## src/rtl/jk_cmd_driver.sv

```systemverilog
// jk_cmd_driver: FIFO-buffered hold/reset/set/toggle sequencer for a JK latch with synchronised readback.
// Define JK_CMD_CHECK_EN to build the expected-value compare that drives err.
module jk_cmd_driver #(
   parameter int DEPTH         = 4,
   parameter int EN_CYCLES     = 2,
   parameter int SETTLE_CYCLES = 1
) (
   input  logic       clk,
   input  logic       rst_n,
   input  logic       cmd_valid,
   output logic       cmd_ready,
   input  logic [1:0] cmd,
   output logic       latch_j,
   output logic       latch_k,
   output logic       latch_en,
   input  logic       latch_q,
   output logic       busy,
   output logic       done,
   output logic       done_q,
   output logic       err
);
   localparam int          AW          = $clog2(DEPTH);
   localparam int          SETTLE_TOT  = SETTLE_CYCLES + 2;
   localparam logic [AW:0] FULL_CNT    = DEPTH[AW:0];
   localparam logic [4:0]  EN_LOAD     = EN_CYCLES[4:0];
   localparam logic [4:0]  SETTLE_LOAD = SETTLE_TOT[4:0];

   typedef enum logic [1:0] {IDLE, DRIVE, SETTLE, CHECK} state_t;

   state_t      state;
   logic [4:0]  cnt;
   logic [1:0]  mem [DEPTH];
   logic [AW:0] wr_ptr;
   logic [AW:0] rd_ptr;
   logic [AW:0] wr_ptr_nxt;
   logic [AW:0] rd_ptr_nxt;
   logic        fifo_empty;
   logic        push;
   logic        pop;
   logic        settle_end;
   logic [1:0]  head;
   logic        q_meta_p0;
   logic        q_s_p1;

   assign fifo_empty = (wr_ptr == rd_ptr);
   assign push       = cmd_valid && cmd_ready;
   assign pop        = (state == IDLE) && !fifo_empty;
   assign settle_end = (state == SETTLE) && (cnt == 5'd1);
   assign head       = mem[rd_ptr[AW-1:0]];
   assign wr_ptr_nxt = wr_ptr + {{AW{1'b0}}, push};
   assign rd_ptr_nxt = rd_ptr + {{AW{1'b0}}, pop};
   assign busy       = (state != IDLE) || !fifo_empty;

   // FIFO pointers; cmd_ready is the registered not-full of the next occupancy
   always_ff @(posedge clk or negedge rst_n) begin
      if (!rst_n) begin
         wr_ptr    <= '0;
         rd_ptr    <= '0;
         cmd_ready <= 1'b0;
      end else begin
         wr_ptr    <= wr_ptr_nxt;
         rd_ptr    <= rd_ptr_nxt;
         cmd_ready <= (wr_ptr_nxt - rd_ptr_nxt) != FULL_CNT;
      end
   end

   always_ff @(posedge clk) begin
      if (push)
         mem[wr_ptr[AW-1:0]] <= cmd;
   end

   // stage p0/p1: two-flop synchroniser for the asynchronous latch output
   always_ff @(posedge clk or negedge rst_n) begin
      if (!rst_n) begin
         q_meta_p0 <= 1'b0;
         q_s_p1    <= 1'b0;
      end else begin
         q_meta_p0 <= latch_q;
         q_s_p1    <= q_meta_p0;
      end
   end

   always_ff @(posedge clk or negedge rst_n) begin
      if (!rst_n) begin
         state    <= IDLE;
         cnt      <= '0;
         latch_j  <= 1'b0;
         latch_k  <= 1'b0;
         latch_en <= 1'b0;
         done     <= 1'b0;
         done_q   <= 1'b0;
      end else begin
         done <= 1'b0;
         case (state)
            IDLE: begin
               if (pop) begin
                  state    <= DRIVE;
                  latch_j  <= head[1];
                  latch_k  <= head[0];
                  latch_en <= 1'b1;
                  // toggle gets a single-clock pulse so the latch cannot oscillate
                  cnt      <= (head == 2'b11) ? 5'd1 : EN_LOAD;
               end
            end
            DRIVE: begin
               if (cnt == 5'd1) begin
                  state    <= SETTLE;
                  latch_en <= 1'b0;
                  cnt      <= SETTLE_LOAD;
               end else begin
                  cnt <= cnt - 5'd1;
               end
            end
            SETTLE: begin
               if (settle_end) begin
                  state   <= CHECK;
                  done    <= 1'b1;
                  done_q  <= q_s_p1;
                  latch_j <= 1'b0;
                  latch_k <= 1'b0;
               end else begin
                  cnt <= cnt - 5'd1;
               end
            end
            CHECK:   state <= IDLE;
            default: state <= IDLE;
         endcase
      end
   end

`ifdef JK_CMD_CHECK_EN
   logic q_start;
   logic err_r;

   function automatic logic expected_q(input logic [1:0] op, input logic q0);
      case (op)
         2'b01:   expected_q = 1'b0;
         2'b10:   expected_q = 1'b1;
         2'b11:   expected_q = ~q0;
         default: expected_q = q0;
      endcase
   endfunction

   // j/k still hold the command on the edge that enters CHECK
   always_ff @(posedge clk or negedge rst_n) begin
      if (!rst_n) begin
         q_start <= 1'b0;
         err_r   <= 1'b0;
      end else begin
         err_r <= 1'b0;
         if (pop)
            q_start <= q_s_p1;
         if (settle_end)
            err_r <= (q_s_p1 != expected_q({latch_j, latch_k}, q_start));
      end
   end

   assign err = err_r;
`else
   assign err = 1'b0;
`endif

endmodule

```

## config.mk

```make
export PLATFORM = ihp-sg13g2
export DESIGN_NAME = jk_cmd_driver
export DESIGN_NICKNAME = d
export VERILOG_FILES = /design/src/rtl/jk_cmd_driver.sv
export SDC_FILE = /design/constraint.sdc
export NUM_CORES = 1
export LEC_CHECK = 0
export BUFFER_PORTS_ARGS = -buffer_cell sg13g2_buf_2
export CAP_MARGIN = 20
export CORE_UTILIZATION = 58
export CTS_CLUSTER_SIZE = 8
export DETAILED_ROUTE_END_ITERATION = 8
export PLACE_DENSITY = 0.85
export SYNTH_ARGS = -nofsm -noshare
export SYNTH_HDL_FRONTEND = slang
export SYNTH_SLANG_ARGS = --single-unit
```

## constraint.sdc

```tcl
create_clock -name clk -period 1.4 [get_ports clk]
set_input_delay 0.42 -clock clk [delete_from_list [all_inputs] [get_ports clk]]
set_output_delay 0.42 -clock clk [all_outputs]
set_load 0.005 [all_outputs]
```

==> out/results.tsv, run 1 <==
stage	metric	value	unit
critical_path	Critical-path top delay cell	nor2_1	
synthesis	warnings from Yosys	1	
finish	Area Growth Syn to Fin	11.1	%
floorplan	Die W	104	um
drt	antenna-violating nets left	0	
critical_path	kind of critical path	reg -> out	
drt	Metal3 Routed Length	1870	um
timing	Pins Over Slew Limit	0	
floorplan	die footprint	10700	um^2
global_route	largest net degree at the start of global routing	9	
flow_run	Max-Cap Viols	0	
drt	final WL	4260	um
synthesis	Cells after Synth	146	
synthesis	Post-synth top cells	29 x dfrbpq_1, 15 x nand2_1, 11 x mux2_1, 11 x o21ai_1, 10 x nor2_1	
power	VDD IR-drop max	9.19	mV
critical_path	Critical Path Sink Type	primary output	
timing	Setup TNS	0	ns
drt	Starting DRT DRC Count	124	
critical_path	family with the most delay on the worst path	simple AND/OR/NAND/NOR gates	
timing	max-fanout violation count	0	
floorplan	num ports	14	
clocking	Clock Path Buffers	2	
timing	Final min period	1.31	ns
floorplan	initial core utilization	0.621	
drt	DR DRC count	0	
critical_path	Arr. time, crit path	0.89	ns
clocking	TritonCTS Buffers	9	
timing	final setup vio count	0	
synthesis	Yosys cell types	30	
critical_path	CP bufs+invs	1	
drt	drt first pass iters	4	
finish	ANT cells	0	
timing	Slew Limit Headroom	0.885	
global_route	initial antenna violation count	0	
global_route	total global routing track utilization	0.0610	
global_route	number of global-route vias before repair	1177	
clocking	worst skew pair latency	0.23	ns
timing	Final Skew	0.0118	ns
clocking	clock tree root buffer cell	buf_2	
finish	Finished Layout Cells	188	
status	status	complete, no violations	
critical_path	critical path, cell by cell	nor2_1 -> nand2_2 -> buf_2	
finish	register area	1420	um^2
synthesis	synth top area cells	dfrbpq_1 52%, mux2_1 7.3%, xnor2_1 4.3%	
timing	Hold Violations, Final	0	
drt	via count	1200	
finish	Layout fillers	211	
critical_path	WP data required	0.98	ns
clocking	Reg clk slew, reported paths	0.05	ns
min_path	hold crit path type	reg -> reg	
power	Pwr Density	1060	nW/um^2
drt	Metal2 wire length	2180	um
finish	multi-input logic area	1140	um^2
timing	part of the cycle the worst path needs	0.934	
synthesis	ys flop type	dfrbpq_1	
critical_path	CP peak stage delay	0.25	ns
timing	RSZ-0062 raised after global routing	no	
critical_path	crit path max fanout	8	
timing	Max Clk Rate	765	MHz
floorplan	Tapcells	0	
critical_path	CP startpoint kind	register	
drt	Metal4 routed WL	217	um
global_route	grt ovf	0	
synthesis	top-area cell type share of the netlist area	0.522	
synthesis	post-synth top area cell	dfrbpq_1	
synthesis	Mapped Area	2720	um^2
floorplan	row count	17	
drt	DR top layer	Metal4	
placed_design	DP Wirelength	3260	um
timing	worst-margin pin slew	0.287	ns
placed_design	gpl congestion	0.467	
floorplan	core area	4380	um^2
synthesis	most frequent cell after synthesis	dfrbpq_1	
synthesis	Yosys reg bits	29	
drt	vias per cell	6.38	
clocking	CTS tree	done	
floorplan	Chip Height	104	um
power	P_leak	99.9	nW
synthesis	Synth Area per Inst	18.6	um^2
synthesis	sequential fraction of the synthesis area	0.522	
finish	Total Nets Final	193	
drt	Routed WL per cell	22.7	um
finish	layout cell share with drive strength beyond 1	0.133	
placed_design	port buffer count	12	
global_route	first-pass GRT wire length	7130	um
placed_design	Placed Instances	171	
clocking	Hold-fix buffers, CTS	0	
clocking	H-Tree Depth	3	
clocking	Clock Sinks	29	
[routing by layer]
layer / vias to the layer above / GRT usage
Metal5: - / 0
Metal4: 0 / 0
Metal3: 49 / 0.0882
Metal2: 543 / 0.166
Metal1: 608 / -
[through the flow]
stage / total power, W / setup WS, ns / hold slack [ns] / utilization / area [um^2]
finish: 0.00319 / 0.0920 / 0.196 / 0.690 / 3020
global route: 0.00339 / 0.00461 / 0.205 / 0.690 / 3020
CTS: 0.00315 / 0.0589 / 0.200 / 0.682 / 2990
detailed placement: 0.00282 / 0.0903 / 0.190 / 0.658 / 2880
global placement: 0.00276 / 0.142 / 0.188 / 0.658 / 2880
floorplan: 0.00259 / 0.213 / 0.184 / - / 2770
[area by class of cell]
type                            instances  share of cell area
Sequential cell                        29               0.471
Multi-Input combinational cell         99               0.379
Timing Repair Buffer                   30              0.0798
Clock buffer                            9              0.0270
Tie cell                                9              0.0216
Inverter                                9              0.0162
Clock inverter                          3             0.00540
[state kept, by name, indices dropped and copies added, names as in the netlist, 2 cells and up]
register	count
rd_ptr	3
state	2
wr_ptr	3
mem	8
cnt	5
[logic make-up (layout without fill, tap and decap cells)]
| family | after synthesis | after routing | synth area share |
|---|---|---|---|
| buffers and inverters | 16 | 51 | 0.0533 |
| flip-flops | 29 | 29 | 0.522 |
| multiplexers | 13 | 13 | 0.101 |
| AO/OA/AOI/OAI | 26 | 26 | 0.101 |
| other | 2 | 9 | 0.00533 |
| XOR/XNOR | 12 | 12 | 0.0640 |
| AND/OR/NAND/NOR | 48 | 48 | 0.153 |
[power by group]
group / switching (W) / total (W) / internal [W]
Combinational: 0.000559 / 0.00110 / 0.000536
Clock: 0.000194 / 0.000326 / 0.000132
Sequential: 0.000173 / 0.00177 / 0.00160
[path summary, 6_finish.rpt]
| kind | from | end | slack (ns) | cells after the start |
|---|---|---|---|---|
| max in group asynchronous | rst_n | state[0]$_DFFE_PN0P_ | 0.75 | 2 |
| min in group asynchronous | rst_n | latch_j$_DFFE_PN0P_ | 0.44 | 1 |
| max reg2reg | wr_ptr[1]$_DFF_PN0_ | cmd_ready$_DFF_PN0_ | 0.13 | 9 |
| min | q_meta_p0$_DFF_PN0_ | q_s_p1$_DFF_PN0_ | 0.20 | 0 |
| min reg2reg | q_meta_p0$_DFF_PN0_ | q_s_p1$_DFF_PN0_ | 0.20 | 0 |
| max | state[0]$_DFFE_PN0P_ | busy | 0.09 | 3 |
[worst reg2reg max path: cells and delay by family, from the launching register on]
| family | cells | stage delay [ns] |
|---|---|---|
| and+or+nand+nor | 2 | 0.31 |
| AOI/OAI and AO/OA | 2 | 0.20 |
| xor gates and xnor gates | 1 | 0.13 |
| DFF | 1 | 0.21 |
| buffers and inverters | 4 | 0.31 |
[cell usage in the layout, fill, tap and decap left out, drive strengths merged]
master	count
a21o	1
a21oi	6
a221oi	6
a22oi	2
and2	1
and3	1
and4	1
buf	39
dfrbpq	29
inv	12
mux2	11
mux4	2
nand2	15
nand2b	1
nand3	8
nand4	2
nor2	10
nor2b	1
nor3	2
nor4	2
o21ai	11
or2	2
or3	1
or4	1
tiehi	8
tielo	1
xnor2	8
xor2	4
[timing repair]
item | 4_1_cts | 5_1_grt
endpoints found under the setup margin | 1 | 1
pin swaps | 1 | 2
gates resized for setup | 0 | 3
setup buffers | 1 | 4
(Power assumes the default switching activity.)
==> run 2: changes to the inputs <==
Settings changed: CORE_UTILIZATION 58 to 60, CTS_BUF_LIST from default to sg13g2_buf_4, PLACE_DENSITY 0.85 to 0.88.
==> run 2 against run 1 <==
Effect of this change:
- largest power group unchanged
- largest cell class unchanged
- utilization grew 1.8 points
- clock-buffer cell count is the same
- sequential share of layout area shrank 0.23 points
- critical endpoint unchanged
==> out/results.tsv, run 2 (same netlist as run 1, synthesis figures left out) <==
stage	metric	value	unit
clocking	H-Tree Depth	3	
status	status	complete, no violations	
global_route	total global routing track utilization	0.0622	
timing	worst-margin pin slew	0.242	ns
floorplan	Tapcells	0	
power	switching power	0.000919	W
drt	vias per cell	6.19	
power	switching share of power	0.281	
critical_path	Worst Reg2Reg Path Length in Cells	7	
power	P_leak	96.4	nW
clocking	Hold-fix buffers, CTS	0	
finish	max reg flops	8	
placed_design	DP Wirelength	3220	um
timing	part of the cycle the worst path needs	0.938	
critical_path	CP peak stage delay	0.22	ns
timing	Hold Violations, Final	0	
critical_path	WP data required	0.98	ns
clocking	clock tree root buffer cell	buf_4	
power	VDD IR-drop max	10.5	mV
finish	most common cell after layout, fill and taps aside	dfrbpq_1	
placed_design	Placed Instances	171	
critical_path	kind of critical path	reg -> out	
placed_design	port buffer count	12	
critical_path	CP startpoint kind	register	
clocking	Reg clk slew, reported paths	0.04	ns
finish	most frequent cells in the layout	27 x dfrbpq_1, 15 x nand2_1, 14 x buf_1	
drt	Starting DRT DRC Count	82	
floorplan	initial core utilization	0.635	
drt	final WL	4130	um
timing	Final Skew	0.00654	ns
finish	Total Nets Final	189	
power	cell-internal power	0.00236	W
critical_path	Critical-path top delay cell	dfrbpq_2	
global_route	largest net degree at the start of global routing	9	
power	power share of the clock group	0.132	
critical_path	critical path, cell by cell	xnor2_1 -> and3_1 -> nand2_1 -> buf_2	
finish	layout cell share with drive strength beyond 1	0.125	
drt	Routed WL per cell	22.4	um
floorplan	Die W	102	um
drt	antenna-violating nets left	0	
timing	Slew Limit Headroom	0.904	
drt	DR DRC count	0	
power	Pwr Density	1080	nW/um^2
global_route	grt ovf	0	
clocking	worst skew pair latency	0.21	ns
placed_design	gpl congestion	0.495	
timing	RSZ-0062 raised after global routing	no	
clocking	Clock Path Buffers	2	
timing	Max Clk Rate	761	MHz
finish	Finished Layout Cells	184	
floorplan	row count	17	
timing	Setup TNS	0	ns
floorplan	core area	4290	um^2
flow_run	Max-Cap Viols	0	
timing	Final min period	1.31	ns
power	sequential group share of total power	0.545	
global_route	initial antenna violation count	0	
global_route	number of global-route vias before repair	1204	
clocking	TritonCTS Buffers	9	
min_path	hold crit path type	reg -> reg	
floorplan	die footprint	10500	um^2
clocking	CTS tree	done	
finish	fin util	0.708	
floorplan	num ports	14	
min_path	worst hold stages	0	
drt	drt first pass iters	4	
critical_path	Arr. time, crit path	0.89	ns
critical_path	Critical Path Sink Type	primary output	
global_route	first-pass GRT wire length	7110	um
timing	final setup vio count	0	
floorplan	Chip Height	102	um
finish	Area Growth Syn to Fin	11.6	%
timing	max-fanout violation count	0	
clocking	Clock Sinks	29	
power	Power, Total	0.00328	W
critical_path	crit path max fanout	6	
finish	ANT cells	0	
drt	via count	1139	
timing	Pins Over Slew Limit	0	
power	Gate power share	0.322	
## run 2: changes by cell type in the layout (fill, tap and decap cells not counted)
cell	previous run	this run
buf_1	17	14
buf_2	22	12
nand2_1	14	15
nand2_2	1	0
buf_4	0	9
## run 2: timing repair
action | 4_1_cts | 5_1_grt
pin swaps | 1 | 1
resized for setup | 0 | 2
endpoints found under the setup margin | 1 | 1
setup buffers | 1 | 0
## run 2: worst paths after layout
kind	start	to	slack (ns)
min in group asynchronous	rst_n	wr_ptr[1]$_DFF_PN0_	0.41
max in group asynchronous	rst_n	latch_j$_DFFE_PN0P_	0.70
worst min register to register	q_meta_p0$_DFF_PN0_	q_s_p1$_DFF_PN0_	0.20
worst min-delay path	q_meta_p0$_DFF_PN0_	q_s_p1$_DFF_PN0_	0.20
worst max register to register	wr_ptr[1]$_DFF_PN0_	cmd_ready$_DFF_PN0_	0.25
worst max-delay path	wr_ptr[1]$_DFF_PN0_	busy	0.09
## run 2: cell type report
class                      count  area [um^2]
sequential                    29         1420
fill                         194         1250
multi-input combinational     99         1140
timing repair buffer          26          210
clock buffer                   9          131
tie                            9         65.3
inverter                       9         49.0
clock inverter                 3         16.3
## run 2: through the flow
step | hold WS [ns] | cell area (um^2) | setup WS, ns
floorplan | 0.184 | 2770 | 0.213
finish | 0.198 | 3040 | 0.0863
detailed placement | 0.187 | 2880 | 0.0990
global route | 0.205 | 3040 | 0.0261
global placement | 0.186 | 2880 | 0.144
CTS | 0.200 | 3030 | 0.0247
## run 2: power groups by stage
stage	Sequential, W	Combinational, W	Clock [W]
2_1_floorplan	0.00174	0.000849	0
3_3_place_gp	0.00177	0.000983	0
3_5_place_dp	0.00179	0.00103	0
4_1_cts	0.00178	0.00105	0.000445
5_1_grt	0.00182	0.00119	0.000485
6_report	0.00179	0.00106	0.000433
## run 2: layer usage
| metal | routed length (um) | GRT usage |
|---|---|---|
| Metal2 | 2260 | 0.164 |
| Metal3 | 1730 | 0.0939 |
| Metal4 | 137 | 0 |
| Metal5 | 0 | 0 |
## run 2: worst max-delay path, delay by kind of cell (launching register included)
| kind | cells | cell delay, ns |
|---|---|---|
| AND/OR/NAND/NOR | 2 | 0.23 |
| XOR/XNOR | 1 | 0.14 |
| buffers and inverters | 1 | 0.09 |
| flip-flops | 1 | 0.22 |
